$ cat config.mk
export PLATFORM = asap7
export DESIGN_NAME = dds_tone_sequencer
export DESIGN_NICKNAME = d
export VERILOG_FILES = /design/src/rtl/dds_tone_sequencer.sv
export SDC_FILE = /design/constraint.sdc
export NUM_CORES = 1
export LEC_CHECK = 0
export ABC_AREA = 1
export BUFFER_PORTS_ARGS = -buffer_cell BUFx4_ASAP7_75t_R
export CAP_MARGIN = 15
export CORE_ASPECT_RATIO = 0.7
export CORE_MARGIN = 1
export CORE_UTILIZATION = 50
export CORNER = BC
export DETAILED_ROUTE_END_ITERATION = 8
export PLACE_DENSITY = 0.68
export SYNTH_ARGS = -nofsm -noshare
export SYNTH_HDL_FRONTEND = slang
export SYNTH_SLANG_ARGS = --single-unit
$ cat constraint.sdc
# times in ps, capacitances in fF
create_clock -name clk_i -period 830 [get_ports clk_i]
set_input_delay 41.5 -clock clk_i [delete_from_list [all_inputs] [get_ports clk_i]]
set_output_delay 41.5 -clock clk_i [all_outputs]
set_load 10 [all_outputs]
$ cat src/rtl/dds_tone_sequencer.sv
// Tone-index FIFO and symbol-period sequencer driving the DDS phase-increment input.
// Optional DDS_SEQ_SYMCNT_EN adds sym_count_o, a 16-bit count of symbols issued since the last start.
module dds_tone_sequencer #(
  parameter int PHASE_W    = 25,
  parameter int TONE_W     = 3,
  parameter int FIFO_DEPTH = 16,
  parameter int CNT_W      = 24
) (
  input  logic                          clk_i,
  input  logic                          rst_i,
  input  logic [PHASE_W-1:0]            base_phase_i,
  input  logic [PHASE_W-1:0]            tone_step_i,
  input  logic [CNT_W-1:0]              sym_period_i,
  input  logic                          start_i,
  input  logic                          abort_i,
  input  logic                          sym_valid_i,
  output logic                          sym_ready_o,
  input  logic [TONE_W-1:0]             sym_i,
  input  logic                          sym_last_i,
  output logic [PHASE_W-1:0]            phase_o,
  output logic                          phase_valid_o,
  output logic                          busy_o,
  output logic                          done_o,
  output logic                          underrun_o,
  output logic [$clog2(FIFO_DEPTH):0]   level_o
`ifdef DDS_SEQ_SYMCNT_EN
  ,
  output logic [15:0]                   sym_count_o
`endif
);

  localparam int AW    = $clog2(FIFO_DEPTH);
  localparam int LVL_W = AW + 1;

  // state | meaning
  // IDLE  | carrier at base_phase_i, waiting for start
  // WAIT  | transmission active, FIFO empty, phase held
  // RUN   | symbol period counting
  typedef enum logic [1:0] {S_IDLE, S_WAIT, S_RUN} state_t;
  state_t state, state_nxt;

  logic [TONE_W:0]      mem [FIFO_DEPTH];
  logic [AW-1:0]        wr_ptr, rd_ptr;
  logic [LVL_W-1:0]     count;
  logic                 push, pop, empty;
  logic [TONE_W-1:0]    head_tone;
  logic                 head_last;

  logic [PHASE_W-1:0]   base_l, step_l;
  logic [CNT_W-1:0]     period_l, cnt;
  logic                 cur_last;

  logic [PHASE_W-1:0]   src_base, src_step, phase_nxt;
  logic [CNT_W-1:0]     src_period;
  logic                 valid_nxt, done_nxt, load, start_acc, underrun_set;

  assign empty       = (count == '0);
  assign sym_ready_o = (count != LVL_W'(FIFO_DEPTH));
  assign push        = sym_valid_i && sym_ready_o && !abort_i;
  assign {head_last, head_tone} = mem[rd_ptr];
  assign level_o     = count;
  assign busy_o      = (state != S_IDLE);

  always_ff @(posedge clk_i) begin
    if (push) mem[wr_ptr] <= {sym_last_i, sym_i};
  end

  always_ff @(posedge clk_i or posedge rst_i) begin
    if (rst_i) begin
      wr_ptr <= '0;
      rd_ptr <= '0;
      count  <= '0;
    end else if (abort_i) begin
      wr_ptr <= '0;
      rd_ptr <= '0;
      count  <= '0;
    end else begin
      if (push) wr_ptr <= wr_ptr + AW'(1);
      if (pop)  rd_ptr <= rd_ptr + AW'(1);
      if (push && !pop)      count <= count + LVL_W'(1);
      else if (pop && !push) count <= count - LVL_W'(1);
    end
  end

  // Start acceptance uses the live inputs; later symbols use the values latched then.
  always_comb begin
    src_base   = (state == S_IDLE) ? base_phase_i : base_l;
    src_step   = (state == S_IDLE) ? tone_step_i  : step_l;
    src_period = (state == S_IDLE) ? sym_period_i : period_l;
  end

  always_comb begin
    state_nxt    = state;
    pop          = 1'b0;
    load         = 1'b0;
    start_acc    = 1'b0;
    underrun_set = 1'b0;
    phase_nxt    = phase_o;
    valid_nxt    = 1'b0;
    done_nxt     = 1'b0;
    if (abort_i) begin
      state_nxt = S_IDLE;
      phase_nxt = base_phase_i;
      valid_nxt = 1'b1;
    end else begin
      case (state)
        S_IDLE: begin
          phase_nxt = base_phase_i;
          valid_nxt = 1'b1;
          if (start_i) begin
            start_acc = 1'b1;
            if (!empty) begin
              pop       = 1'b1;
              load      = 1'b1;
              state_nxt = S_RUN;
            end else begin
              state_nxt = S_WAIT;
            end
          end
        end
        S_WAIT: begin
          if (!empty) begin
            pop       = 1'b1;
            load      = 1'b1;
            state_nxt = S_RUN;
          end
        end
        S_RUN: begin
          if (cnt == '0) begin
            if (cur_last) begin
              state_nxt = S_IDLE;
              done_nxt  = 1'b1;
              phase_nxt = base_l;
              valid_nxt = 1'b1;
            end else if (!empty) begin
              pop  = 1'b1;
              load = 1'b1;
            end else begin
              underrun_set = 1'b1;
              state_nxt    = S_WAIT;
            end
          end
        end
        default: state_nxt = S_IDLE;
      endcase
    end
    if (load) begin
      phase_nxt = src_base + PHASE_W'(head_tone) * src_step;
      valid_nxt = 1'b1;
    end
  end

  always_ff @(posedge clk_i or posedge rst_i) begin
    if (rst_i) begin
      state         <= S_IDLE;
      phase_o       <= '0;
      phase_valid_o <= 1'b0;
      done_o        <= 1'b0;
      underrun_o    <= 1'b0;
      base_l        <= '0;
      step_l        <= '0;
      period_l      <= '0;
      cnt           <= '0;
      cur_last      <= 1'b0;
    end else begin
      state         <= state_nxt;
      phase_o       <= phase_nxt;
      phase_valid_o <= valid_nxt;
      done_o        <= done_nxt;
      if (start_acc) begin
        base_l   <= base_phase_i;
        step_l   <= tone_step_i;
        period_l <= sym_period_i;
      end
      if (start_acc)         underrun_o <= 1'b0;
      else if (underrun_set) underrun_o <= 1'b1;
      if (load) begin
        cnt      <= src_period - CNT_W'(1);
        cur_last <= head_last;
      end else if (state == S_RUN && cnt != '0) begin
        cnt <= cnt - CNT_W'(1);
      end
    end
  end

`ifdef DDS_SEQ_SYMCNT_EN
  always_ff @(posedge clk_i or posedge rst_i) begin
    if (rst_i)          sym_count_o <= '0;
    else if (start_acc) sym_count_o <= pop ? 16'd1 : 16'd0;
    else if (pop)       sym_count_o <= sym_count_o + 16'd1;
  end
`endif

endmodule

# Yosys cells after proc, flatten, opt, wreduce, memory -nomap -nowiden
# Memories as Yosys holds them, arrays and structs flattened.
# Cells that the tools add are included.
[totals]
reg_bits = 142
ram_bits = 64
input_bits = 83
output_inout_bits = 35
word_cells = 102
n_memories = 1
[memory_table]
columns = ["name", "depth", "width", "read_ports", "rd_clocked_by_memory_dff", "write_ports", "line_no", "rtl"]
rows = [
  ["mem", 16, 4, 1, 0, 1, "42", "logic [TONE_W:0] mem [FIFO_DEPTH];"],
]
[classes]
add_sub_neg = 7
multipliers = 1
eq_ne = 9
muxes = 50
n_reduce_logical = 21
[op_table]
columns = ["operator", "n"]
rows = [
  ["25-bit two-way mux", 6],
  ["24-bit two-way mux", 3],
  ["25-bit one-hot mux with 2 select lines", 1],
  ["24-bit by 1-bit subtractor with 24-bit output (second input constant)", 2],
  ["25-bit adder", 1],
  ["3-bit by 25-bit multiplier with 25-bit output", 1],
  ["24-bit logical NOT", 1],
  ["24-bit nonzero test", 1],
  ["1-bit two-way mux", 23],
  ["4-bit two-way mux", 4],
  ["5-bit two-way mux", 3],
  ["2-bit two-way mux", 7],
  ["4-bit inequality test (second input constant)", 3],
  ["2-bit nonzero test", 5],
  ["3-bit inequality test (second input constant)", 3],
  ["4-bit by 1-bit adder with 4-bit output (second input constant)", 2],
  ["2-bit one-hot mux with 3 select lines", 1],
  ["5-bit by 1-bit adder with 5-bit output (second input constant)", 1],
  ["1-bit logical AND", 5],
  ["5-bit logical NOT", 1],
  ["5-bit inequality test (second input constant)", 1],
  ["5-bit by 1-bit subtractor with 5-bit output (second input constant)", 1],
  ["4-bit AND reduction", 1],
  ["4-bit nonzero test", 1],
  ["8 further kinds", 10],
]

# Longest topological paths before layout
# Gate-level depths: netlist of run 1.
[logic_depth]
word_depth = 10
ltp_mapped = 30
mapped_depth_nobuf = 28

# Worst setup path after synthesis of run 1
# Ideal clock, no wire load.
[synth_path]
path_kind = "reg-to-reg"
start = "reg state[0]"
end = "reg phase_o[24]"
setup_time_ps = 15.0
t_arrival_ps = 599.4
required_time_ps = 815.0
path_slack_ps = 215.7
path_stages_with_launch = 29
n_path_buf = 7
period_less_slack_ps = 614.3
cell_sequence = "DFFASRHQNx1 BUFx2 AND2x2 BUFx2 BUFx2 BUFx2 BUFx2 BUFx2 BUFx2 NAND2x1 OA21x2 NOR2x1 FAx1 INVx1 FAx1 NOR2x1 AO21x1 AO21x1 AND2x2 OA21x2 AO21x1 AO21x1 NAND2x1 AOI22x1 AO21x1 AO21x1 XOR2x2 NAND2x1 AOI21x1"
[synth_between]
elab_chain_len = 5
elab_cells_between_ends = 16
classes_between = "1 x add/sub; 1 x mul; 4 x eq/ne; 7 x mux; 3 x reduce/logical"
[synth_rtl]
columns = ["element", "line_no", "rtl"]
rows = [
  ["start, declared", "40", "state_t state, state_nxt;"],
  ["start signal, assigned", "166", "state <= state_nxt;"],
  ["2-bit logical NOT, or another cell as far along", "87, 88, 106", ""],
  ["25-bit two-way mux or 1-bit one-hot mux with 3 select lines (tied branches)", "88, 106", ""],
  ["3-bit by 25-bit multiplier with 25-bit output or 1-bit two-way mux (tied branches)", "148, 101", ""],
  ["25-bit adder, or another cell as far along", "148", "phase_nxt = src_base + PHASE_W'(head_tone) * src_step;"],
  ["25-bit two-way mux or 3-bit AND reduction (tied branches)", "--", ""],
  ["end signal, assigned", "167", "phase_o <= phase_nxt;"],
  ["end, declared", "20", "output logic [PHASE_W-1:0] phase_o,"],
]
# Parallel ways exist; a longest one is shown, timed or not.
# A chain may end at the register's enable or synchronous reset.

# Worst setup path after layout of run 1
[layout_path]
start = "reg rd_ptr[0]"
end = "reg phase_o[23]"
[layout_between]
elab_chain_len = 4
[layout_rtl]
columns = ["element", "line_no", "rtl"]
rows = [
  ["start, declared", "43", "logic [AW-1:0] wr_ptr, rd_ptr;"],
  ["start signal, assigned", "79", "if (pop) rd_ptr <= rd_ptr + AW'(1);"],
  ["memory read 16 x 4 bit", "--", ""],
  ["3-bit by 25-bit multiplier with 25-bit output", "148", ""],
  ["25-bit adder", "148", ""],
  ["25-bit two-way mux", "147", "if (load) begin"],
]
# No other way between the ends.

==> metrics.cfg, run 1 <==
[outcome]
outcome=completed

[setup_path]
worstSetupStartpoint=rd_ptr[0]
critPathMaxFanout=21
critical_path.endpoint_type=flop
longest_individual_stage_delay_on_the_worst_path_ps=70
critical_path.reg2reg.startpoint=rd_ptr[0]
worst_setup_path_type=flop to flop
timing.critical_path.required_ps=876
crit_top_cell=AO21x1_ASAP7_75t_R
crit_arrival_ps=753
critPathSlowestCell=INVx1_ASAP7_75t_R
critPathLaunchType=flop

[die]
core_area_sq_um=407
overall_die_height_um=19.0
die_w_um=26.3
floorplan.die_area_sq_um=502
io_pins=118
initial_core_util_pct=51.0
placement_rows=62

[finish]
final_layout_size_suffix_gt1_share_pct=27.9
filler_cell_count=2191
count_of_inserted_antenna_diode_cells=0
multi_input_area_sq_um=122
area_used_by_sequential_logic_in_the_layout_sq_um=72.5
finalNetCount=2020
area_growth_from_synthesis_to_layout_pct=13.0

[cts]
cts_max_path_buffers=3
clkSlewWorstSetupHoldPaths_ps=15
ctsResizeCount=0
tritoncts=done
ctsRootBufferMaster=BUFx8_ASAP7_75t_R
cts_htree_levels=1
clock-sinks=206
cts_setup_buffers=0
worstSkewPairLatency_ps=64
cts_inserted_buffers=13

[place]
port_buffers=117
dpl.hpwl_mm=3.25
place.gp.congestion=0.602
placement.setup.worst_slack_ps=139

[global_route]
grt_first_pass_wirelength_mm=6.99
globalRouteOverflowTotal=0
grt_pass1_vias=13576
pin_count_of_the_biggest_net_entering_global_routing=107
grt_use_total_pct=10.5

[route]
viasPerCell=7.36
detailroute.via_count=14877
ant_nets=0
drt-initial-drc-count=427
routedWlPerCell_um=2.17
first_pass_iters=4
route.detailed.drc=0
routed_wire_length_mm=4.38

[sta]
fin_worst_skew_ps=6.85
totalNegativeSetupSlack_ps=0
finalWorstPathRequiredPeriod_ps=708
finalCritPeriodShare_pct=85.3
final-setup-viol-count=0
finalMaxSlewViolations=0
slew_headroom_pct=35.4
hold_viol=0
achievable-frequency_ghz=1.41
rsz0062_at_grt=false
layout_setup_ws_ps=122
slew_at_the_pin_closest_to_its_max_slew_limit_ps=207

[worst_hold_path]
timing.hold.worst.class=primary input to async pin

[yosys]
fraction_of_registers_with_async_set_reset_pct=68.9
synthesis.area_sq_um=208
netlist_instances=1623
yosysSeqAreaShare_pct=34.9
syn_avg_cell_area_sq_um=0.128
synth_flop_cell=DFFASRHQNx1_ASAP7_75t_R
yosysWarningCount=1
ys_types=44
synth_seq_cells=206

[run]
cap_viol_max_count=0

==> final timing paths <==
| check | slack [ps] | depth (start not counted) | end |
|---|---|---|---|
| setup / recovery | 122 | 26 | phase_o[23] |
| hold / removal | 5 | 3 | period_l[3] |
| setup reg to reg | 122 | 26 | phase_o[23] |
| hold reg to reg | 38 | 1 | phase_o[2] |
| max in group asynchronous | 715 | 4 | phase_o[24] |
| min in group clk_i | 6 | 2 | mem[7][3] |
==> placed cells by master, fill, tap and decap left out, drive strengths merged, types with 13 or more instances in the layout <==
cell       synthesis  final
AND2              57     57
OA21             147    147
DFFHQN            64     64
XOR2              45     45
OAI21             31     31
INV              156    159
AOI21             20     20
OA211             23     23
AND3              38     38
FA                46     46
AO221             13     13
TIEHI              1    142
BUF               86    216
NAND2            199    199
AO21             237    237
NOR2             256    256
DFFASRHQN        142    142
==> flip-flops by register name (all words and copies together), names as in the netlist <==
signal,flops
phase_o,25
base_l,25
phase_valid_o,1
rd_ptr,4
step_l,25
period_l,24
done_o,1
mem,64
cnt,24
cur_last,1
underrun_o,1
level_o,5
wr_ptr,4
state,2
==> layout make-up <==
class,instances,share of cell area (%)
multi-input combinational,1174,51.9
sequential,206,30.9
timing repair buffer,198,7.83
inverter,156,2.95
tie,142,2.65
clock buffer,18,1.90
tap,124,1.54
clock inverter,4,0.311
==> critical path, delay by kind of cell, from the launching register on <==
kind / cells / cell delay, ps
buffers and inverters: 6 / 197
AND/OR/NAND/NOR: 4 / 86
adder cells (fa/ha/maj): 2 / 86
flip-flops: 1 / 40
AO/OA/AOI/OAI: 13 / 233
XOR/XNOR: 1 / 31
==> Yosys cell counts, types with 3 or more instances <==
| library cell | n | share of area (%) |
|---|---|---|
| NOR2x1_ASAP7_75t_R | 254 | 11 |
| AO21x1_ASAP7_75t_R | 235 | 9.9 |
| NAND2x1_ASAP7_75t_R | 192 | 8.1 |
| INVx1_ASAP7_75t_R | 152 | 3.2 |
| OA21x2_ASAP7_75t_R | 147 | 7.2 |
| DFFASRHQNx1_ASAP7_75t_R | 142 | 26 |
| BUFx2_ASAP7_75t_R | 82 | 2.9 |
| DFFHQNx1_ASAP7_75t_R | 64 | 9.0 |
| AND2x2_ASAP7_75t_R | 56 | 2.4 |
| FAx1_ASAP7_75t_R | 46 | 4.5 |
| XOR2x2_ASAP7_75t_R | 44 | 3.4 |
| AND3x1_ASAP7_75t_R | 37 | 1.6 |
| OAI21x1_ASAP7_75t_R | 31 | 1.7 |
| OA211x2_ASAP7_75t_R | 23 | 1.3 |
| AOI21x1_ASAP7_75t_R | 20 | 1.1 |
| AO221x1_ASAP7_75t_R | 13 | 0.91 |
| AO32x1_ASAP7_75t_R | 9 | 0.51 |
| AOI22x1_ASAP7_75t_R | 9 | 0.63 |
| XNOR2x2_ASAP7_75t_R | 8 | 0.62 |
| NAND2x2_ASAP7_75t_R | 7 | 0.49 |
| NOR3x1_ASAP7_75t_R | 5 | 0.39 |
| AO22x1_ASAP7_75t_R | 4 | 0.25 |
| NAND3x1_ASAP7_75t_R | 4 | 0.31 |
| OA22x2_ASAP7_75t_R | 4 | 0.28 |
| AOI211x1_ASAP7_75t_R | 3 | 0.25 |
| INVx2_ASAP7_75t_R | 3 | 0.084 |
| NAND3x2_ASAP7_75t_R | 3 | 0.42 |
| NOR3x2_ASAP7_75t_R | 3 | 0.42 |
==> through the flow <==
stage / hold WS [ps] / util (%) / std cells / area, sq um
floorplan: 36.8 / - / 1764 / 214
detailed placement: 38.5 / 55.1 / 1927 / 224
global route: 3.04 / 57.7 / 2022 / 235
finish: 5.29 / 57.7 / 2022 / 235
CTS: 3.93 / 57.7 / 2022 / 235
global placement: 38.4 / 54.9 / 1924 / 223
==> per-layer routing <==
layer / wire, um / vias up / global-route usage, %
M2: 1910 / 8355 / 28.6
M7: 0 / - / 0
M3: 1970 / 830 / 19.6
M4: 373 / 107 / 1.70
M5: 125 / 0 / 1.85
M1: - / 5585 / -
M6: 0 / 0 / 0
==> kinds of logic (layout without fill, tap and decap cells) <==
| logic type | count (synthesis) | count (layout) | synth area share [%] |
|---|---|---|---|
| AOI/OAI and AO/OA | 504 | 504 | 24.6 |
| xor gates and xnor gates | 53 | 53 | 4.10 |
| adders and majority gates | 47 | 47 | 4.59 |
| buffers and inverters | 242 | 376 | 6.43 |
| DFF | 206 | 206 | 34.9 |
| other | 1 | 142 | 0.0211 |
| and+or+nand+nor | 570 | 570 | 25.3 |
==> timing repair <==
| action | CTS | global route |
|---|---|---|
| hold buffers | 73 | 0 |
| endpoints found under the setup margin | 0 | 0 |
| endpoints found under the hold margin | 92 | 0 |
Power of run 1 is not shown: default switching activity piles up to over one toggle a cycle in this logic, so the estimate is an artifact.
==> inputs of run 2 (changes only) <==
clock period = 820 ps   (was 830 ps; I/O delays follow)
==> metrics.cfg, run 2 (synthesis results as in run 1) <==
[global_route]
pin_count_of_the_biggest_net_entering_global_routing=131  ; +22%
grt_pass1_vias=13324  ; -1.9%
grt_use_total_pct=10.4  ; -0.085 points
globalRouteOverflowTotal=0  ; unchanged
grt_first_pass_wirelength_mm=6.91  ; -1.1%

[finish]
top_register=mem
final_layout_size_suffix_gt1_share_pct=28.0  ; +0.053 points
filler_cell_count=2149  ; -1.9%
layout.cells.most_common=NOR2x1_ASAP7_75t_R
count_of_inserted_antenna_diode_cells=0  ; unchanged
largest_register_ffs=64  ; unchanged
stdcell_count=2022  ; unchanged
multi_input_area_sq_um=122  ; unchanged
finalNetCount=2021  ; +0.050%
area_used_by_sequential_logic_in_the_layout_sq_um=72.5  ; unchanged
area_growth_from_synthesis_to_layout_pct=13.1  ; about the same
leading_cell_types_in_the_layout_fill_and_taps_excluded=NOR2x1_ASAP7_75t_R (254), AO21x1_ASAP7_75t_R (235), NAND2x1_ASAP7_75t_R (191)

[die]
initial_core_util_pct=51.0  ; unchanged
overall_die_height_um=19.0  ; unchanged
floorplan.die_area_sq_um=502  ; unchanged
die_w_um=26.3  ; unchanged
placement_rows=62  ; unchanged
io_pins=118  ; unchanged
core_area_sq_um=407  ; unchanged

[sta]
hold_viol=0  ; unchanged
finalMaxSlewViolations=0  ; unchanged
finalCritPeriodShare_pct=83.1  ; -2.1 points
totalNegativeSetupSlack_ps=0  ; unchanged
rsz0062_at_grt=false
final-setup-viol-count=0  ; unchanged
fin_worst_skew_ps=6.78  ; -0.0659 ps
finalWorstPathRequiredPeriod_ps=682  ; -25.9 ps
achievable-frequency_ghz=1.47  ; +3.8%
slew_at_the_pin_closest_to_its_max_slew_limit_ps=218  ; +11.0 ps
slew_headroom_pct=31.9  ; -3.4 points

[place]
port_buffers=117  ; unchanged
placedCellCount=1926  ; -0.052%
dpl.hpwl_mm=3.21  ; -1.4%
place.gp.congestion=0.591  ; -1.9%

[route]
dr_wl_m3_mm=1.99  ; +1.2%
detailroute.via_count=14740  ; -0.92%
viasPerCell=7.29  ; -0.92%
first_pass_iters=4  ; unchanged
drt-initial-drc-count=416  ; -2.6%
routedWlPerCell_um=2.15  ; -0.80%
routed_wire_length_mm=4.35  ; -0.80%
route.detailed.drc=0  ; unchanged
wl_m4_um=399  ; +7.0%
m2Wirelength_mm=1.84  ; -3.9%
ant_nets=0  ; unchanged

[setup_path]
reg2reg_setup_slack_ps=138  ; +16 ps
worst-path-buf-inv=4  ; -2
r2r_cells=27  ; +3.8%
critical_path.reg2reg.startpoint=rd_ptr[0]
worst_r2r_endpoint=phase_o[24]
critical-path-top-delay-family=compound AO/OA/AOI/OAI gates
timing.critical_path.required_ps=866  ; -9 ps
critical_path.endpoint_type=flop
critPathLaunchType=flop
crit_top_cell=AO21x1_ASAP7_75t_R
critPathMaxFanout=20  ; -4.8%
longest_individual_stage_delay_on_the_worst_path_ps=50  ; -21 ps
crit_arrival_ps=728  ; -25 ps
worst_setup_path_type=flop to flop
critPathSlowestCell=FAx1_ASAP7_75t_R

[cts]
worstSkewPairLatency_ps=63  ; about the same
cts_max_path_buffers=3  ; unchanged
clkSlewWorstSetupHoldPaths_ps=17  ; +2 ps
ctsResizeCount=0  ; unchanged
ctsRootBufferMaster=BUFx8_ASAP7_75t_R
cts_inserted_buffers=12  ; -1
tritoncts=done
cts_setup_buffers=0  ; unchanged
clock-sinks=206  ; unchanged
cts_htree_levels=1  ; unchanged

[outcome]
outcome=completed

[worst_hold_path]
timing.hold.worst.class=primary input to async pin

[run]
cap_viol_max_count=0  ; unchanged

-- run 2: metal layers --
layer	track usage, %	share of wire [%]	up-vias
M1	-	-	5588
M2	28.1	42	8249
M3	19.5	46	810
M4	1.96	9.2	93
M5	1.77	2.6	0
M6	0	0	0
M7	0	0	-
-- run 2: area by class of cell --
class	instances	area share, %
sequential	206	30.9
timing repair buffer	200	8.17
multi-input combinational	1174	51.9
tie	142	2.65
inverter	156	2.95
tap	124	1.54
clock buffer	16	1.77
clock inverter	4	0.174
-- run 2: tightest hold or removal path, stage by stage --
cell	delay (ps)
BUFx2_ASAP7_75t_R	10
BUFx4_ASAP7_75t_R	18
INVx3_ASAP7_75t_R	22
-- run 2: worst max path at each step --
| stage | start | to | slack, ps | cells past startpoint |
|---|---|---|---|---|
| after detailed placement | rd_ptr[0] | phase_o[24] | 150 | 27 |
| final | rd_ptr[0] | phase_o[24] | 138 | 27 |
| after floorplan | state[0] | phase_o[24] | 206 | 28 |
| after CTS | rd_ptr[0] | phase_o[24] | 147 | 27 |
| after global placement | rd_ptr[0] | phase_o[24] | 159 | 27 |
| after global routing | rd_ptr[0] | phase_o[24] | 120 | 27 |
-- run 2: through the flow --
stage,setup slack (ps),hold slack [ps],util (%),instance area [sq um]
after floorplan,206,36.8,-,214
after global placement,159,38.5,54.9,223
after detailed placement,150,38.9,55.0,224
after CTS,147,4.06,57.5,234
after global routing,120,4.67,57.7,235
final,138,5.52,57.7,235
-- run 2: repair_timing --
item	4_1_cts	5_1_grt
endpoints found under the hold margin	72	23
setup endpoints to repair	0	0
hold buffers	72	1
Power of run 2 is left out for the same reason.
